File: config.mk
export PLATFORM = asap7
export DESIGN_NAME = ha_result_buffer_flat
export DESIGN_NICKNAME = d
export VERILOG_FILES = /design/src/rtl/ha_pkg.sv /design/src/rtl/ha_result_buffer_if.sv /design/src/rtl/ha_result_check.sv /design/src/rtl/ha_result_buffer.sv /design/src/flat_wrapper.sv
export SDC_FILE = /design/constraint.sdc
export NUM_CORES = 1
export LEC_CHECK = 0
export BUFFER_PORTS_ARGS = -buffer_cell BUFx2_ASAP7_75t_R
export CAP_MARGIN = 10
export CORE_ASPECT_RATIO = 1.75
export CORE_MARGIN = 1
export CORE_UTILIZATION = 55
export CORNER = TC
export DETAILED_ROUTE_END_ITERATION = 7
export GPL_TIMING_DRIVEN = 0
export PLACE_DENSITY_LB_ADDON = 0.12
export SYNTH_ARGS = -nofsm -noshare
export SYNTH_HDL_FRONTEND = slang
export SYNTH_SLANG_ARGS = --single-unit
export TNS_END_PERCENT = 10
File: constraint.sdc
# times in ps, capacitances in fF
create_clock -name clk -period 430 [get_ports clk]
set_clock_uncertainty 15 [all_clocks]
set_input_delay 64.5 -clock clk [delete_from_list [all_inputs] [get_ports clk]]
set_output_delay 64.5 -clock clk [all_outputs]
set_load 1 [all_outputs]
File: src/rtl/ha_pkg.sv
// Shared half-adder result types: packed {s,c,b,a} result word and the reference
// function that derives the expected sum/carry from a and b.
package ha_pkg;

  localparam int HA_RESULT_W = 4;

  typedef struct packed {
    logic s;
    logic c;
    logic b;
    logic a;
  } ha_result_t;

  function automatic ha_result_t ha_expected(input logic a, input logic b);
    ha_result_t r;
    r.s = a ^ b;
    r.c = a & b;
    r.b = b;
    r.a = a;
    return r;
  endfunction

endpackage

File: src/rtl/ha_result_buffer_if.sv
// Result-bus interface between the half-adder source, the result buffer and its consumer.
// The slave modport is the buffer; the master modport is the surrounding environment.
interface ha_result_buffer_if
  import ha_pkg::*;
#(
  parameter int DEPTH = 8,
  parameter int CNT_W = 16
);

  logic                     in_valid;
  logic [HA_RESULT_W-1:0]   in_data;
  logic                     out_valid;
  logic                     out_ready;
  logic [HA_RESULT_W-1:0]   out_data;
  logic                     full;
  logic                     empty;
  logic [$clog2(DEPTH):0]   level;
  logic                     overflow;
  logic [CNT_W-1:0]         result_cnt;
  logic                     err;
  logic [CNT_W-1:0]         err_cnt;

  modport slave (
    input  in_valid, in_data, out_ready,
    output out_valid, out_data, full, empty, level, overflow, result_cnt, err, err_cnt
  );

  modport master (
    output in_valid, in_data, out_ready,
    input  out_valid, out_data, full, empty, level, overflow, result_cnt, err, err_cnt
  );

endinterface

File: src/rtl/ha_result_check.sv
// Compares each accepted half-adder result against a^b / a&b; keeps a sticky
// error flag and a saturating failure count.
module ha_result_check
  import ha_pkg::*;
#(
  parameter int CNT_W = 16
) (
  input  logic             clk,
  input  logic             rst,
  input  logic             chk_valid_i,
  input  ha_result_t       result_i,
  output logic             err_o,
  output logic [CNT_W-1:0] err_cnt_o
);

  ha_result_t       exp_res;
  logic             mismatch;
  logic             err_q, err_d;
  logic [CNT_W-1:0] err_cnt_q, err_cnt_d;

  always_comb begin
    exp_res   = ha_expected(result_i.a, result_i.b);
    mismatch  = chk_valid_i && ((result_i.s != exp_res.s) || (result_i.c != exp_res.c));
    err_d     = err_q | mismatch;
    err_cnt_d = err_cnt_q;
    if (mismatch && !(&err_cnt_q)) begin
      err_cnt_d = err_cnt_q + CNT_W'(1);
    end
  end

  always_ff @(posedge clk or posedge rst) begin
    if (rst) begin
      err_q     <= 1'b0;
      err_cnt_q <= '0;
    end else begin
      err_q     <= err_d;
      err_cnt_q <= err_cnt_d;
    end
  end

  assign err_o     = err_q;
  assign err_cnt_o = err_cnt_q;

endmodule

File: src/rtl/ha_result_buffer.sv
// Show-ahead FIFO buffering half-adder results for a valid/ready consumer, with
// overflow tracking and result counting. Optional checker enabled by HA_RESULT_CHECK_EN.
module ha_result_buffer
  import ha_pkg::*;
#(
  parameter int DEPTH = 8,
  parameter int CNT_W = 16
) (
  input  logic              clk,
  input  logic              rst,
  ha_result_buffer_if.slave bus
);

  localparam int PTR_W = $clog2(DEPTH);
  localparam int LVL_W = PTR_W + 1;

  ha_result_t       mem_q [DEPTH];
  logic [PTR_W-1:0] wr_ptr_q, wr_ptr_d;
  logic [PTR_W-1:0] rd_ptr_q, rd_ptr_d;
  logic [LVL_W-1:0] level_q, level_d;
  logic             overflow_q, overflow_d;
  logic [CNT_W-1:0] result_cnt_q, result_cnt_d;
  logic             full, empty, push, pop;

  assign full  = (level_q == LVL_W'(DEPTH));
  assign empty = (level_q == '0);
  assign pop   = !empty && bus.out_ready;
  // A full FIFO still accepts a new result when the head leaves in the same cycle.
  assign push  = bus.in_valid && (!full || pop);

  always_comb begin
    wr_ptr_d     = wr_ptr_q;
    rd_ptr_d     = rd_ptr_q;
    level_d      = level_q;
    overflow_d   = overflow_q | (bus.in_valid & ~push);
    result_cnt_d = result_cnt_q;
    if (push) begin
      wr_ptr_d = wr_ptr_q + PTR_W'(1);
      if (!(&result_cnt_q)) begin
        result_cnt_d = result_cnt_q + CNT_W'(1);
      end
    end
    if (pop) begin
      rd_ptr_d = rd_ptr_q + PTR_W'(1);
    end
    case ({push, pop})
      2'b10:   level_d = level_q + LVL_W'(1);
      2'b01:   level_d = level_q - LVL_W'(1);
      default: level_d = level_q;
    endcase
  end

  always_ff @(posedge clk or posedge rst) begin
    if (rst) begin
      wr_ptr_q     <= '0;
      rd_ptr_q     <= '0;
      level_q      <= '0;
      overflow_q   <= 1'b0;
      result_cnt_q <= '0;
    end else begin
      wr_ptr_q     <= wr_ptr_d;
      rd_ptr_q     <= rd_ptr_d;
      level_q      <= level_d;
      overflow_q   <= overflow_d;
      result_cnt_q <= result_cnt_d;
    end
  end

  // Storage is never reset; empty gating keeps stale contents off the output.
  always_ff @(posedge clk) begin
    if (push) begin
      mem_q[wr_ptr_q] <= ha_result_t'(bus.in_data);
    end
  end

  assign bus.out_valid  = !empty;
  assign bus.out_data   = empty ? '0 : mem_q[rd_ptr_q];
  assign bus.full       = full;
  assign bus.empty      = empty;
  assign bus.level      = level_q;
  assign bus.overflow   = overflow_q;
  assign bus.result_cnt = result_cnt_q;

`ifdef HA_RESULT_CHECK_EN
  ha_result_check #(
    .CNT_W (CNT_W)
  ) u_check (
    .clk         (clk),
    .rst         (rst),
    .chk_valid_i (push),
    .result_i    (ha_result_t'(bus.in_data)),
    .err_o       (bus.err),
    .err_cnt_o   (bus.err_cnt)
  );
`else
  assign bus.err     = 1'b0;
  assign bus.err_cnt = '0;
`endif

endmodule

File: src/flat_wrapper.sv
// flat-port wrapper written by rule: the top's interface ports become plain ports
module ha_result_buffer_flat import ha_pkg::*;
#(
  parameter int DEPTH = 8,
  parameter int CNT_W = 16
)
  (clk, rst, bus_in_valid, bus_in_data, bus_out_ready, bus_out_valid, bus_out_data, bus_full, bus_empty, bus_level, bus_overflow, bus_result_cnt, bus_err, bus_err_cnt);
  ha_result_buffer_if #(.DEPTH(DEPTH), .CNT_W(CNT_W)) bus_i ();
  input  logic clk;
  input  logic rst;
  input wire logic [$bits(bus_i.in_valid)-1:0] bus_in_valid;
  input wire logic [$bits(bus_i.in_data)-1:0] bus_in_data;
  input wire logic [$bits(bus_i.out_ready)-1:0] bus_out_ready;
  output wire logic [$bits(bus_i.out_valid)-1:0] bus_out_valid;
  output wire logic [$bits(bus_i.out_data)-1:0] bus_out_data;
  output wire logic [$bits(bus_i.full)-1:0] bus_full;
  output wire logic [$bits(bus_i.empty)-1:0] bus_empty;
  output wire logic [$bits(bus_i.level)-1:0] bus_level;
  output wire logic [$bits(bus_i.overflow)-1:0] bus_overflow;
  output wire logic [$bits(bus_i.result_cnt)-1:0] bus_result_cnt;
  output wire logic [$bits(bus_i.err)-1:0] bus_err;
  output wire logic [$bits(bus_i.err_cnt)-1:0] bus_err_cnt;
  assign bus_i.in_valid = bus_in_valid;
  assign bus_i.in_data = bus_in_data;
  assign bus_i.out_ready = bus_out_ready;
  assign bus_out_valid = bus_i.out_valid;
  assign bus_out_data = bus_i.out_data;
  assign bus_full = bus_i.full;
  assign bus_empty = bus_i.empty;
  assign bus_level = bus_i.level;
  assign bus_overflow = bus_i.overflow;
  assign bus_result_cnt = bus_i.result_cnt;
  assign bus_err = bus_i.err;
  assign bus_err_cnt = bus_i.err_cnt;
  ha_result_buffer #(.DEPTH(DEPTH), .CNT_W(CNT_W)) u_core (.clk(clk), .rst(rst), .bus(bus_i));
endmodule
# ---- Yosys cells after proc, flatten, opt, wreduce, memory -nomap -nowiden
# Memories as Yosys holds them, arrays and structs flattened.
# Cells that the tools add are included.
dict set report op_classes {
  n_mux 4
  n_reduce_logical 9
  eq_ne 3
  n_bitwise 4
  n_addsub 5
}
# cell count
set op_table {}
lappend op_table {{$add 16x1->16 const B} 1}
lappend op_table {{$reduce_and 16->1} 1}
lappend op_table {{$pmux 4 s2} 1}
lappend op_table {{$add 3x1->3 const B} 2}
lappend op_table {{$add 4x1->4 const B} 1}
lappend op_table {{$eq 4x4->1 const B} 1}
lappend op_table {{$logic_not 4->1} 1}
lappend op_table {{$mux 4} 1}
lappend op_table {{$sub 4x1->4 const B} 1}
lappend op_table {{$eq 2x1->1 const B} 1}
lappend op_table {{$eq 2x2->1 const B} 1}
lappend op_table {{$logic_and 1x1->1} 2}
lappend op_table {{$logic_not 1->1} 2}
lappend op_table {{$mux 1} 2}
lappend op_table {{$not 1->1} 2}
lappend op_table {{$reduce_and 2->1} 1}
lappend op_table {{$reduce_bool 2->1} 1}
lappend op_table {{$and 1x1->1} 1}
lappend op_table {{$logic_or 1x1->1} 1}
lappend op_table {{$or 1x1->1} 1}
dict set report word_totals {
  output_inout_bits 45
  word_cells 31
  memories 1
  ff_bits 27
  mem_bits_rw 32
}
# memory depth width rd rd_clocked_by_memory_dff write_ports line
set mem_list {}
lappend mem_list {u_core.mem_q 8 4 1 0 1 ha_result_buffer.sv:17} ;# ha_result_t mem_q [DEPTH];

# ---- Longest topological paths before layout
# Gate-level depths: netlist of run 1.
dict set report depth {
  depth_word 8
  ltp_mapped 9
  ltp_nobuf 7
}

# ---- Worst setup path after synthesis of run 1
# No wires, ideal clock.
dict set report synth_timing {
  kind {flip-flop to flip-flop}
  from {register u_core.level_q[1] (netlist: u_core.bus.level[1])}
  to {register u_core.level_q[2] (netlist: u_core.bus.level[2])}
  synth_period_minus_slack_ps 313.8
  arrival_time_ps 272.0
  stages_incl_launch_ff 9
  setup_ps 26.8
  path_buffers 1
  path_slack_ps 116.2
  cell_sequence {DFFASRHQNx1 > NAND3x2 > OA211x2 > BUFx3 > FAx1 > INVx1 > OR4x1 > OA21x2 > XNOR2x1}
}
dict set report synth_between {
  elab_chain_len 7
  word_cells_on_any_way 13
}
# element line
set synth_rtl {}
lappend synth_rtl {{start: declaration} ha_result_buffer.sv:20} ;# logic [LVL_W-1:0] level_q, level_d;
lappend synth_rtl {{start signal: assignment} ha_result_buffer.sv:63} ;# level_q <= level_d;
lappend synth_rtl {{$logic_not 4->1} ha_result_buffer.sv:26} ;# assign empty = (level_q == '0);
lappend synth_rtl {{$logic_not 1->1} ha_result_buffer.sv:27} ;# assign pop = !empty && bus.out_ready;
lappend synth_rtl {{$logic_and 1x1->1} ha_result_buffer.sv:27}
lappend synth_rtl {{$logic_or 1x1->1} ha_result_buffer.sv:29} ;# assign push = bus.in_valid && (!full || pop);
lappend synth_rtl {{$logic_and 1x1->1} ha_result_buffer.sv:29}
lappend synth_rtl {{$eq 2x1->1 or $eq 2x2->1 (tied branches)} ha_result_buffer.sv:46} ;# case ({push, pop})
lappend synth_rtl {{$pmux 4 s2 or $reduce_bool 2->1 (tied branches)} -}
# Several ways; a longest one is shown, not always the timed one.
# A chain may end at the register's enable or synchronous reset.

# ---- Worst setup path in the final report of run 1
dict set report layout_timing {
  from {register u_core.rd_ptr_q[0]}
  to {output bus_out_data[3]}
}
dict set report layout_between {
  elab_chain_len 2
}
# element line
set layout_rtl {}
lappend layout_rtl {{start: declaration} ha_result_buffer.sv:19} ;# logic [PTR_W-1:0] rd_ptr_q, rd_ptr_d;
lappend layout_rtl {{start signal: assignment} ha_result_buffer.sv:62} ;# rd_ptr_q <= rd_ptr_d;
lappend layout_rtl {{$mem_v2 8x4} -}
lappend layout_rtl {{$mux 4} ha_result_buffer.sv:77} ;# assign bus.out_data = empty ? '0 : mem_q[rd_ptr_q];
lappend layout_rtl {{end: declaration} flat_wrapper.sv:15} ;# output wire logic [$bits(bus_i.out_data)-1:0] bus_out_data;
# No other way between the ends.

==> impl_metrics.tcl, run 1 <==
set metrics [dict create \
    cts_tree "done" \
    cts_setup_buffers 0 \
    ctsResizeCount 0 \
    fin_nets 449 \
    layout_min_cycle_time_ps 383.5 \
    synth_area_leaders "DFFASRHQNx1, DFFHQNx1, AND3x1" \
    clk_pin_slew_ps 21 \
    ctsHoldBuffers 0 \
    synth.distinct_cells 33 \
    synth-main-ff-cell "DFFHQNx1" \
    die_w_um 8.929 \
    syn_to_final_growth_pct 19.62 \
    syn_inst 353 \
    fin_hold_ws_ps 21.24 \
    tns_ps 0 \
    antenna_left 0 \
    crit_arrival_ps 304 \
    clk_path_buf_depth 2 \
    fp.dieArea_um2 126.1 \
    drtIter0Drc 45 \
    overflow 0 \
    drc_errors 0 \
    hp-class "input pin to register" \
    path_cells "BUFx3 > BUFx3 > NAND2x1 > OA211x2 > OR3x1 > AND3x1 > BUFx2" \
    rsz0062_at_grt "false" \
    root_buffer "BUFx4" \
    cpMostUsedCell "BUFx3" \
    yosysMostFrequentCell "INVx1" \
    wl_m2_um 259 \
    cts_sinks 59 \
    max_freq_mhz 2608 \
    worst_slack_ps 46.49 \
    setup_viol 0 \
    end_kind "output pin" \
    yosys_warnings 1 \
    status "finished, final reports clean" \
    slew_headroom_pct 26.52 \
    wl_m3_um 458 \
    antenna_cells 0 \
    synth_area_um2 46.22 \
    critPathTopFamily "buffers and inverters" \
    ys_ff_latch 59 \
    drv_slew 0 \
    wl_m4_um 64 \
    worstSetupStartpointType "register" \
    drive_gt1_share_pct 29.44 \
    clock_latency_ps 61 \
    syn_avg_cell_area_um2 0.1309 \
    crit_type "register to output pin" \
    slowest_delay_ps 57 \
    gr-usage-all-layers_pct 8.861 \
    worst-path-max-fanout 10 \
    wire_per_inst_um 1.598 \
    synthTopCellsByCount "INVx1, AND3x1, AO21x1" \
    drt-vias-per-instance 5.940 \
    required_ps 351 \
    ys_seq_area_share_pct 42.33 \
    power_density_nw_per_um2 16330 \
    p_leak_nw 42.73 \
    vias 3166 \
    fin_crit_sh_pct 89.19 \
    synth_top_area_cell "DFFASRHQNx1" \
    dieHeight_um 14.13 \
    async_reset_ff_share_pct 45.76 \
    grt_max_degree 28 \
    vdd_drop_max_mv 3.439 \
    dp_hpwl_um 660.1 \
    critPathSlowestCell "DFFASRHQNx1" \
    numCtsBuffers 9 \
    preCtsSetupSlack_ps 101.9 \
    hold_viol_final 0 \
    rows 44 \
    start_util_pct 56.73 \
    maxCapViolations 0 \
    grt_first_pass_wirelength_mm 1.387 \
    cp.buffers_inverters 3 \
    grt_pass1_vias 3175 \
    ios 53 \
    numPortBuffers 34 \
    firstDrtPassIters 6 \
    drt-total-wl_um 852 \
    tightest_slew_ps 235.1 \
    htree_levels 3 \
    synth.top_cell.area_share_pct 22.15 \
    place_congestion 0.5733 \
    core_um2 81.47 \
]
[report_power, final]
part	switching (mW)	internal (mW)
combinational	0.201	0.208
clock	0.0604	0.0934
sequential	0.0621	0.279
total	0.323	0.580
[sequential cells by signal (all words and copies together) (netlist names)]
signal,cells
u_core.bus.result_cnt,16
u_core.rd_ptr_q,3
u_core.mem_q,32
u_core.bus.level,4
u_core.wr_ptr_q,3
u_core.bus.overflow,1
[layout by cell type, fill, tap and decap left out, types with 6 or more instances in the layout]
| master | instances |
|---|---|
| AND2x2 | 7 |
| DFFASRHQNx1 | 27 |
| DFFHQNx1 | 32 |
| AOI21x1 | 7 |
| XNOR2x2 | 7 |
| NAND2x1 | 22 |
| TIEHIx1 | 27 |
| BUFx2 | 55 |
| OA211x2 | 21 |
| BUFx4 | 9 |
| OR3x1 | 11 |
| XNOR2x1 | 12 |
| INVx1 | 62 |
| OR4x1 | 6 |
| AND3x1 | 37 |
| BUFx3 | 6 |
| AO21x1 | 33 |
| TIELOx1 | 17 |
| NOR2x1 | 6 |
[final timing paths]
kind,depth (start not counted),end,startpoint,slack (ps)
worst max-delay path,7,bus_out_data[3],u_core.rd_ptr_q[0],46
worst min-delay path,3,u_core.bus.result_cnt[0],bus_in_valid,21
worst max register to register,8,u_core.bus.level[2],u_core.bus.level[1],104
worst min register to register,1,u_core.bus.result_cnt[12],u_core.bus.result_cnt[12],46
max in group asynchronous,2,u_core.bus.overflow,rst,316
min in group asynchronous,2,u_core.bus.result_cnt[4],rst,45
[layer usage]
metal  vias to the layer above  track usage, %  share of wire, %
M7                           -               0                 0
M6                           0               0                 0
M5                           0           5.502               8.1
M4                          67           2.769               7.5
M3                         191           19.58                54
M2                        1651           15.29                30
M1                        1257               -                 -
[metrics by stage]
step | std cells | instance area, um2 | util (%) | power [mW]
after detailed placement | 517 | 53.10 | 65.18 | 0.7533
after global placement | 517 | 53.10 | 65.18 | 0.7485
after floorplan | 395 | 48.06 | - | 0.6726
after global routing | 533 | 55.29 | 67.86 | 0.9347
after CTS | 533 | 55.29 | 67.86 | 0.9043
final | 533 | 55.29 | 67.86 | 0.9027
[final cells by class]
type                       instances  area, um2
timing repair buffer              34      2.479
buffer                            31      2.639
sequential                        59      19.57
clock inverter                     1    0.07290
multi-input combinational        199      21.21
tap                               88      2.566
clock buffer                      15      2.114
inverter                          62      2.712
tie                               44      1.925
fill                             456      26.19
[worst min-delay path, stage by stage]
cell	delay, ps
BUFx2	23
OAI21x1	15
AOI21x1	10
[cell families after synthesis]
family / count (synthesis) / synth area share, %
compound gates: 71 / 15.93
xor+xnor: 19 / 6.972
fa+ha+maj: 1 / 0.4416
buf+inv: 93 / 11.58
flops: 59 / 42.33
other cells: 2 / 0.1893
simple gates: 108 / 22.56
Note: power is estimated with default switching activity, not from simulation.
==> run 2: changes to the inputs <==
- SYNTH_HIERARCHICAL: unset -> 1
- SYNTH_MINIMUM_KEEP_SIZE: unset -> 0
==> run 2 against run 1 <==
Effect of this change:
- core utilization shrank 0.099 points
- setup slack lost 14 ps
- worst hold slack gained 1.0 ps
- largest power group unchanged
==> impl_metrics.tcl, run 2 <==
set metrics [dict create \
    syn_inst 341 \
    fin_crit_sh_pct 92.51 \
    ctsHoldBuffers 0 \
    gr-usage-all-layers_pct 8.364 \
    slew_headroom_pct 28.05 \
    htree_levels 3 \
    yosysMostFrequentCell "INVx1" \
    drt-total-wl_um 785 \
    startpoint "u_core/rd_ptr_q[0]" \
    max_freq_mhz 2514 \
    drv_slew 0 \
    synth-main-ff-cell "DFFHQNx1" \
    fin_nets 438 \
    dp.cells 504 \
    cts_setup_buffers 0 \
    yosys_warnings 33 \
    grt_max_degree 28 \
    synth_top_area_cell "DFFASRHQNx1" \
    rows 43 \
    die_w_um 8.769 \
    tightest_slew_ps 230.3 \
    top_register "u_core/mem_q" \
    preCtsSetupSlack_ps 100.6 \
    numPortBuffers 35 \
    status "finished, final reports clean" \
    tns_ps 0 \
    ctsResizeCount 0 \
    clk_path_buf_depth 2 \
    ios 53 \
    setup_viol 0 \
    core_um2 77.74 \
    grt_pass1_vias 2934 \
    grt_first_pass_wirelength_mm 1.275 \
    rsz0062_at_grt "false" \
    layout_min_cycle_time_ps 397.8 \
    worst_slack_ps 32.20 \
    wire_per_inst_um 1.510 \
    cts_tree "done" \
    clock_latency_ps 60 \
    ys_seq_area_share_pct 44.36 \
    vias 3049 \
    numCtsBuffers 9 \
    stdcell_count 520 \
    critPathSlowestCell "DFFASRHQNx1" \
    antenna_left 0 \
    vdd_drop_max_mv 4.281 \
    p_leak_nw 37.90 \
    endpoint "bus_out_data[1]" \
    synth.distinct_cells 26 \
    async_reset_ff_share_pct 45.76 \
    regArea_um2 19.57 \
    synth_area_um2 44.11 \
    syn_avg_cell_area_um2 0.1293 \
    largest_reg_flops 32 \
    layout_commonest_cell "BUFx2" \
    overflow 0 \
    maxCapViolations 0 \
    cpMostUsedCell "BUFx2" \
    hp-class "input pin to register" \
    r2r_setup_slack_ps 100 \
    drt-vias-per-instance 5.863 \
    place_congestion 0.5667 \
    clk_pin_slew_ps 20 \
    drive_gt1_share_pct 31.11 \
    dp_hpwl_um 604 \
    synth.top_cell.area_share_pct 23.21 \
    worstSetupStartpointType "register" \
    root_buffer "BUFx4" \
    start_util_pct 56.73 \
    path_cells "BUFx2 > BUFx2 > NAND2x1 > OA211x2 > OR3x1 > AND3x1 > BUFx2" \
    drc_errors 0 \
    slowest_delay_ps 55 \
    reg2regPathDepth 5 \
    antenna_cells 0 \
    ys_ff_latch 59 \
    dieHeight_um 13.85 \
    final_cell_mix "BUFx2, INVx1, NOR2x1" \
    synthTopCellsByCount "INVx1, NOR2x1, DFFHQNx1" \
    syn_to_final_growth_pct 19.44 \
    cts_sinks 59 \
    regToRegStartpoint "u_core/bus.result_cnt[0]" \
    r2r-end "u_core/bus.result_cnt[14]" \
    worst-path-max-fanout 10 \
    multi_input_area_um2 19.57 \
    fillers 449 \
    hold_viol_final 0 \
    crit_arrival_ps 318 \
    power_density_nw_per_um2 16050 \
    end_kind "output pin" \
    crit_type "register to output pin" \
    firstDrtPassIters 3 \
    drtIter0Drc 65 \
    required_ps 351 \
    synth_area_leaders "DFFASRHQNx1, DFFHQNx1, NOR2x1" \
    fp.dieArea_um2 121.4 \
]
run 2: changes by cell type in the layout (fill, tap and decap cells not counted), sizes merged, moves of 4 or more:
cell	previous run	this run
AND3	37	5
AO21	34	30
AOI21	7	3
BUF	80	86
INV	63	50
NOR2	6	35
OA211	21	16
OR3	11	22
OR4	6	10
XNOR2	19	15
run 2: layout make-up:
type	count	area share, %
buffer	36	5.203
inverter	49	4.069
clock inverter	1	0.1384
timing repair buffer	35	4.844
tie	44	3.653
sequential	59	37.14
clock buffer	15	3.045
tap	86	4.761
multi-input combinational	195	37.14
run 2: report_power, final:
| part | internal (mW) | switching, mW |
|---|---|---|
| clock network | 0.0647 | 0.0562 |
| logic | 0.212 | 0.174 |
| registers | 0.279 | 0.0594 |
run 2: layer usage:
metal	global-route usage (%)	wire length [um]
M7	0	0
M6	0	0
M5	4.561	47
M4	2.855	46
M3	19.17	442
M2	13.92	248
run 2: stage by stage:
stage                     total power [mW]  instance area [um2]  util, %  hold WS (ps)
after floorplan                     0.6566                45.94        -         44.54
after global placement              0.7253                51.00    65.60         47.48
after detailed placement            0.7296                51.00    65.60         48.58
after CTS                           0.8482                52.68    67.76         21.28
after global routing                0.8783                52.68    67.76         19.57
final                               0.8454                52.68    67.76         22.28
run 2: worst max-delay path, delay by kind of cell, from the launching register on:
kind	cells	cell delay (ps)
flops	1	55
compound gates	1	36
simple gates	3	62
buf+inv	3	103
run 2: kinds of logic after synthesis:
kind of cell | Yosys count | synth area share [%]
simple gates | 116 | 23.93
buf+inv | 85 | 11.07
compound gates | 63 | 14.51
flops | 59 | 44.36
xor+xnor | 15 | 5.455
other cells | 2 | 0.1983
fa+ha+maj | 1 | 0.4628
run 2: how the worst min path moves through the flow:
stage,from,to,slack (ps),depth (start not counted)
4_1_cts,bus_in_data[3],u_core/mem_q[4][3],21,2
3_5_place_dp,u_core/bus.result_cnt[11],u_core/bus.result_cnt[11],49,1
3_3_place_gp,u_core/bus.result_cnt[11],u_core/bus.result_cnt[11],47,1
5_1_grt,bus_in_data[3],u_core/mem_q[4][3],20,2
6_report,bus_in_data[1],u_core/mem_q[2][1],22,2
2_1_floorplan,u_core/bus.result_cnt[11],u_core/bus.result_cnt[11],45,1
==> run 3: changes to the inputs <==
- CELL_PAD_IN_SITES_DETAIL_PLACEMENT: unset -> 0
- CELL_PAD_IN_SITES_GLOBAL_PLACEMENT: unset -> 2
- CORE_UTILIZATION: 55 -> 37
==> run 3 against run 2 <==
Effect of this change:
- first-iteration DRC count down 35%
- critical path type unchanged
- worst hold slack worse by 1.9 ps
- combinational power about the same
- sequential share of layout area shrank 0.75 points
- critical endpoint is now bus_out_data[0]
- wire length up 10%
- setup slack worse by 4.6 ps
==> impl_metrics.tcl, run 3 (synthesis results as in run 2) <==
set metrics [dict create \
    status "finished, final reports clean" \
    grt_first_pass_wirelength_mm 1.356 \
    drc_errors 0 \
    wire_per_inst_um 1.600 \
    layout_min_cycle_time_ps 402.4 \
    drt-vias-per-instance 5.467 \
    top_register "u_core/mem_q" \
    critPathTopFamily "buffers and inverters" \
    antenna_cells 0 \
    cpMostUsedCell "BUFx2" \
    tightest_slew_ps 234.4 \
    fin_nets 438 \
    regArea_um2 19.57 \
    overflow 0 \
    final_cell_mix "BUFx2, INVx1, NOR2x1" \
    worstSetupStartpointType "register" \
    syn_to_final_growth_pct 21.88 \
    drv_slew 0 \
    core_um2 117.5 \
    wl_m3_um 490 \
    place_congestion 0.5337 \
    hp-class "input pin to register" \
    cts_sinks 59 \
    gr-usage-all-layers_pct 6.660 \
    ctsHoldBuffers 0 \
    start_util_pct 37.55 \
    grt_pass1_vias 2844 \
    pwr-share-comb_pct 44.1 \
    swShare_pct 33.79 \
    path_cells "BUFx2 > BUFx2 > NAND2x1 > OA211x2 > OR3x1 > AND3x1 > BUFx2" \
    cts_setup_buffers 0 \
    max_freq_mhz 2485 \
    largest_reg_flops 32 \
    drt-total-wl_um 864 \
    p_switching_mw 0.2976 \
    firstDrtPassIters 3 \
    wl_m2_um 287 \
    tns_ps 0 \
    p_leak_nw 38.82 \
    antenna_left 0 \
    maxCapViolations 0 \
    slew_headroom_pct 26.75 \
    die_w_um 10.25 \
    clk_pin_slew_ps 22 \
    drtIter0Drc 42 \
    fillers 690 \
    internal-power_mw 0.5831 \
    wl_m4_um 51 \
    vdd_drop_max_mv 2.978 \
    worst-path-max-fanout 10 \
    numCtsBuffers 9 \
    rows 53 \
    rsz0062_at_grt "false" \
    htree_levels 3 \
    p_seq_share_pct 38.3 \
    layout_commonest_cell "BUFx2" \
    setup_viol 0 \
    dp_hpwl_um 666.9 \
    grt_max_degree 28 \
    multi_input_area_um2 19.57 \
    root_buffer "BUFx4" \
    fin_crit_sh_pct 93.58 \
    clk_path_buf_depth 2 \
    power_density_nw_per_um2 16380 \
    critPathSlowestCell "DFFASRHQNx1" \
    ios 53 \
    place_area_um2 51.58 \
    clock_latency_ps 62 \
    ctsResizeCount 0 \
    numPortBuffers 35 \
    vias 2952 \
    hold_viol_final 0 \
    crit_type "register to output pin" \
    required_ps 351 \
    cp.buffers_inverters 3 \
    cts_tree "done" \
    clkPwrFrac_pct 17.6 \
    crit_arrival_ps 323 \
    fp.dieArea_um2 168.6 \
    slowest_delay_ps 56 \
    final_area_um2 53.76 \
    end_kind "output pin" \
    dieHeight_um 16.44 \
    drive_gt1_share_pct 30.88 \
]
## run 3: changes by cell type in the layout (fill, tap and decap cells not counted), sizes merged
cell	before	now
BUF	86	84
INV	50	52
## run 3: routing by layer
layer  vias to the layer above  GRT usage, %  share of wire (%)
M1                        1218             -                  -
M2                        1568         11.77                 33
M3                         125         15.23                 57
M4                          41         2.443                5.9
M5                           0         2.682                4.1
M6                           0             0                  0
M7                           -             0                  0
## run 3: power by group through the flow
stage                     sequential, mW  combinational, mW  clock, mW
after floorplan                    0.337              0.320          0
after CTS                          0.338              0.391      0.157
after global routing               0.343              0.408      0.162
after detailed placement           0.344              0.390          0
after global placement             0.344              0.388          0
final                              0.337              0.388      0.155
## run 3: layout make-up
class / instances / area share [%]
clock inverters: 3 / 0.3526
repair buffers: 35 / 4.746
flip-flops and latches: 59 / 36.40
multi-input cells: 195 / 36.40
inverters: 49 / 3.987
tie cells: 44 / 3.580
clock buffers: 13 / 3.689
plain buffers: 36 / 5.099
well taps: 106 / 5.750
## run 3: worst paths after layout
check / endpoint / slack (ps) / from / cells past startpoint
min in group asynchronous: u_core/bus.result_cnt[15] / 45 / rst / 2
hold reg to reg: u_core/bus.result_cnt[11] / 47 / u_core/bus.result_cnt[11] / 1
setup reg to reg: u_core/bus.level[2] / 100 / u_core/bus.level[3] / 9
max in group asynchronous: u_core/bus.result_cnt[0] / 316 / rst / 2
hold / removal: u_core/mem_q[6][0] / 20 / bus_in_data[0] / 2
setup / recovery: bus_out_data[0] / 28 / u_core/rd_ptr_q[0] / 7
## run 3: metrics by stage
| stage | setup slack [ps] | cells | hold slack [ps] | utilization (%) | power, mW |
|---|---|---|---|---|---|
| after CTS | 25.18 | 540 | 21.20 | 45.77 | 0.8863 |
| after global placement | 96.41 | 524 | 46.50 | 43.92 | 0.7318 |
| final | 27.60 | 540 | 20.36 | 45.77 | 0.8807 |
| after floorplan | 116.6 | 383 | 44.54 | - | 0.6566 |
| after global routing | 16.07 | 540 | 19.18 | 45.77 | 0.9135 |
| after detailed placement | 95.94 | 524 | 47.79 | 43.92 | 0.7339 |
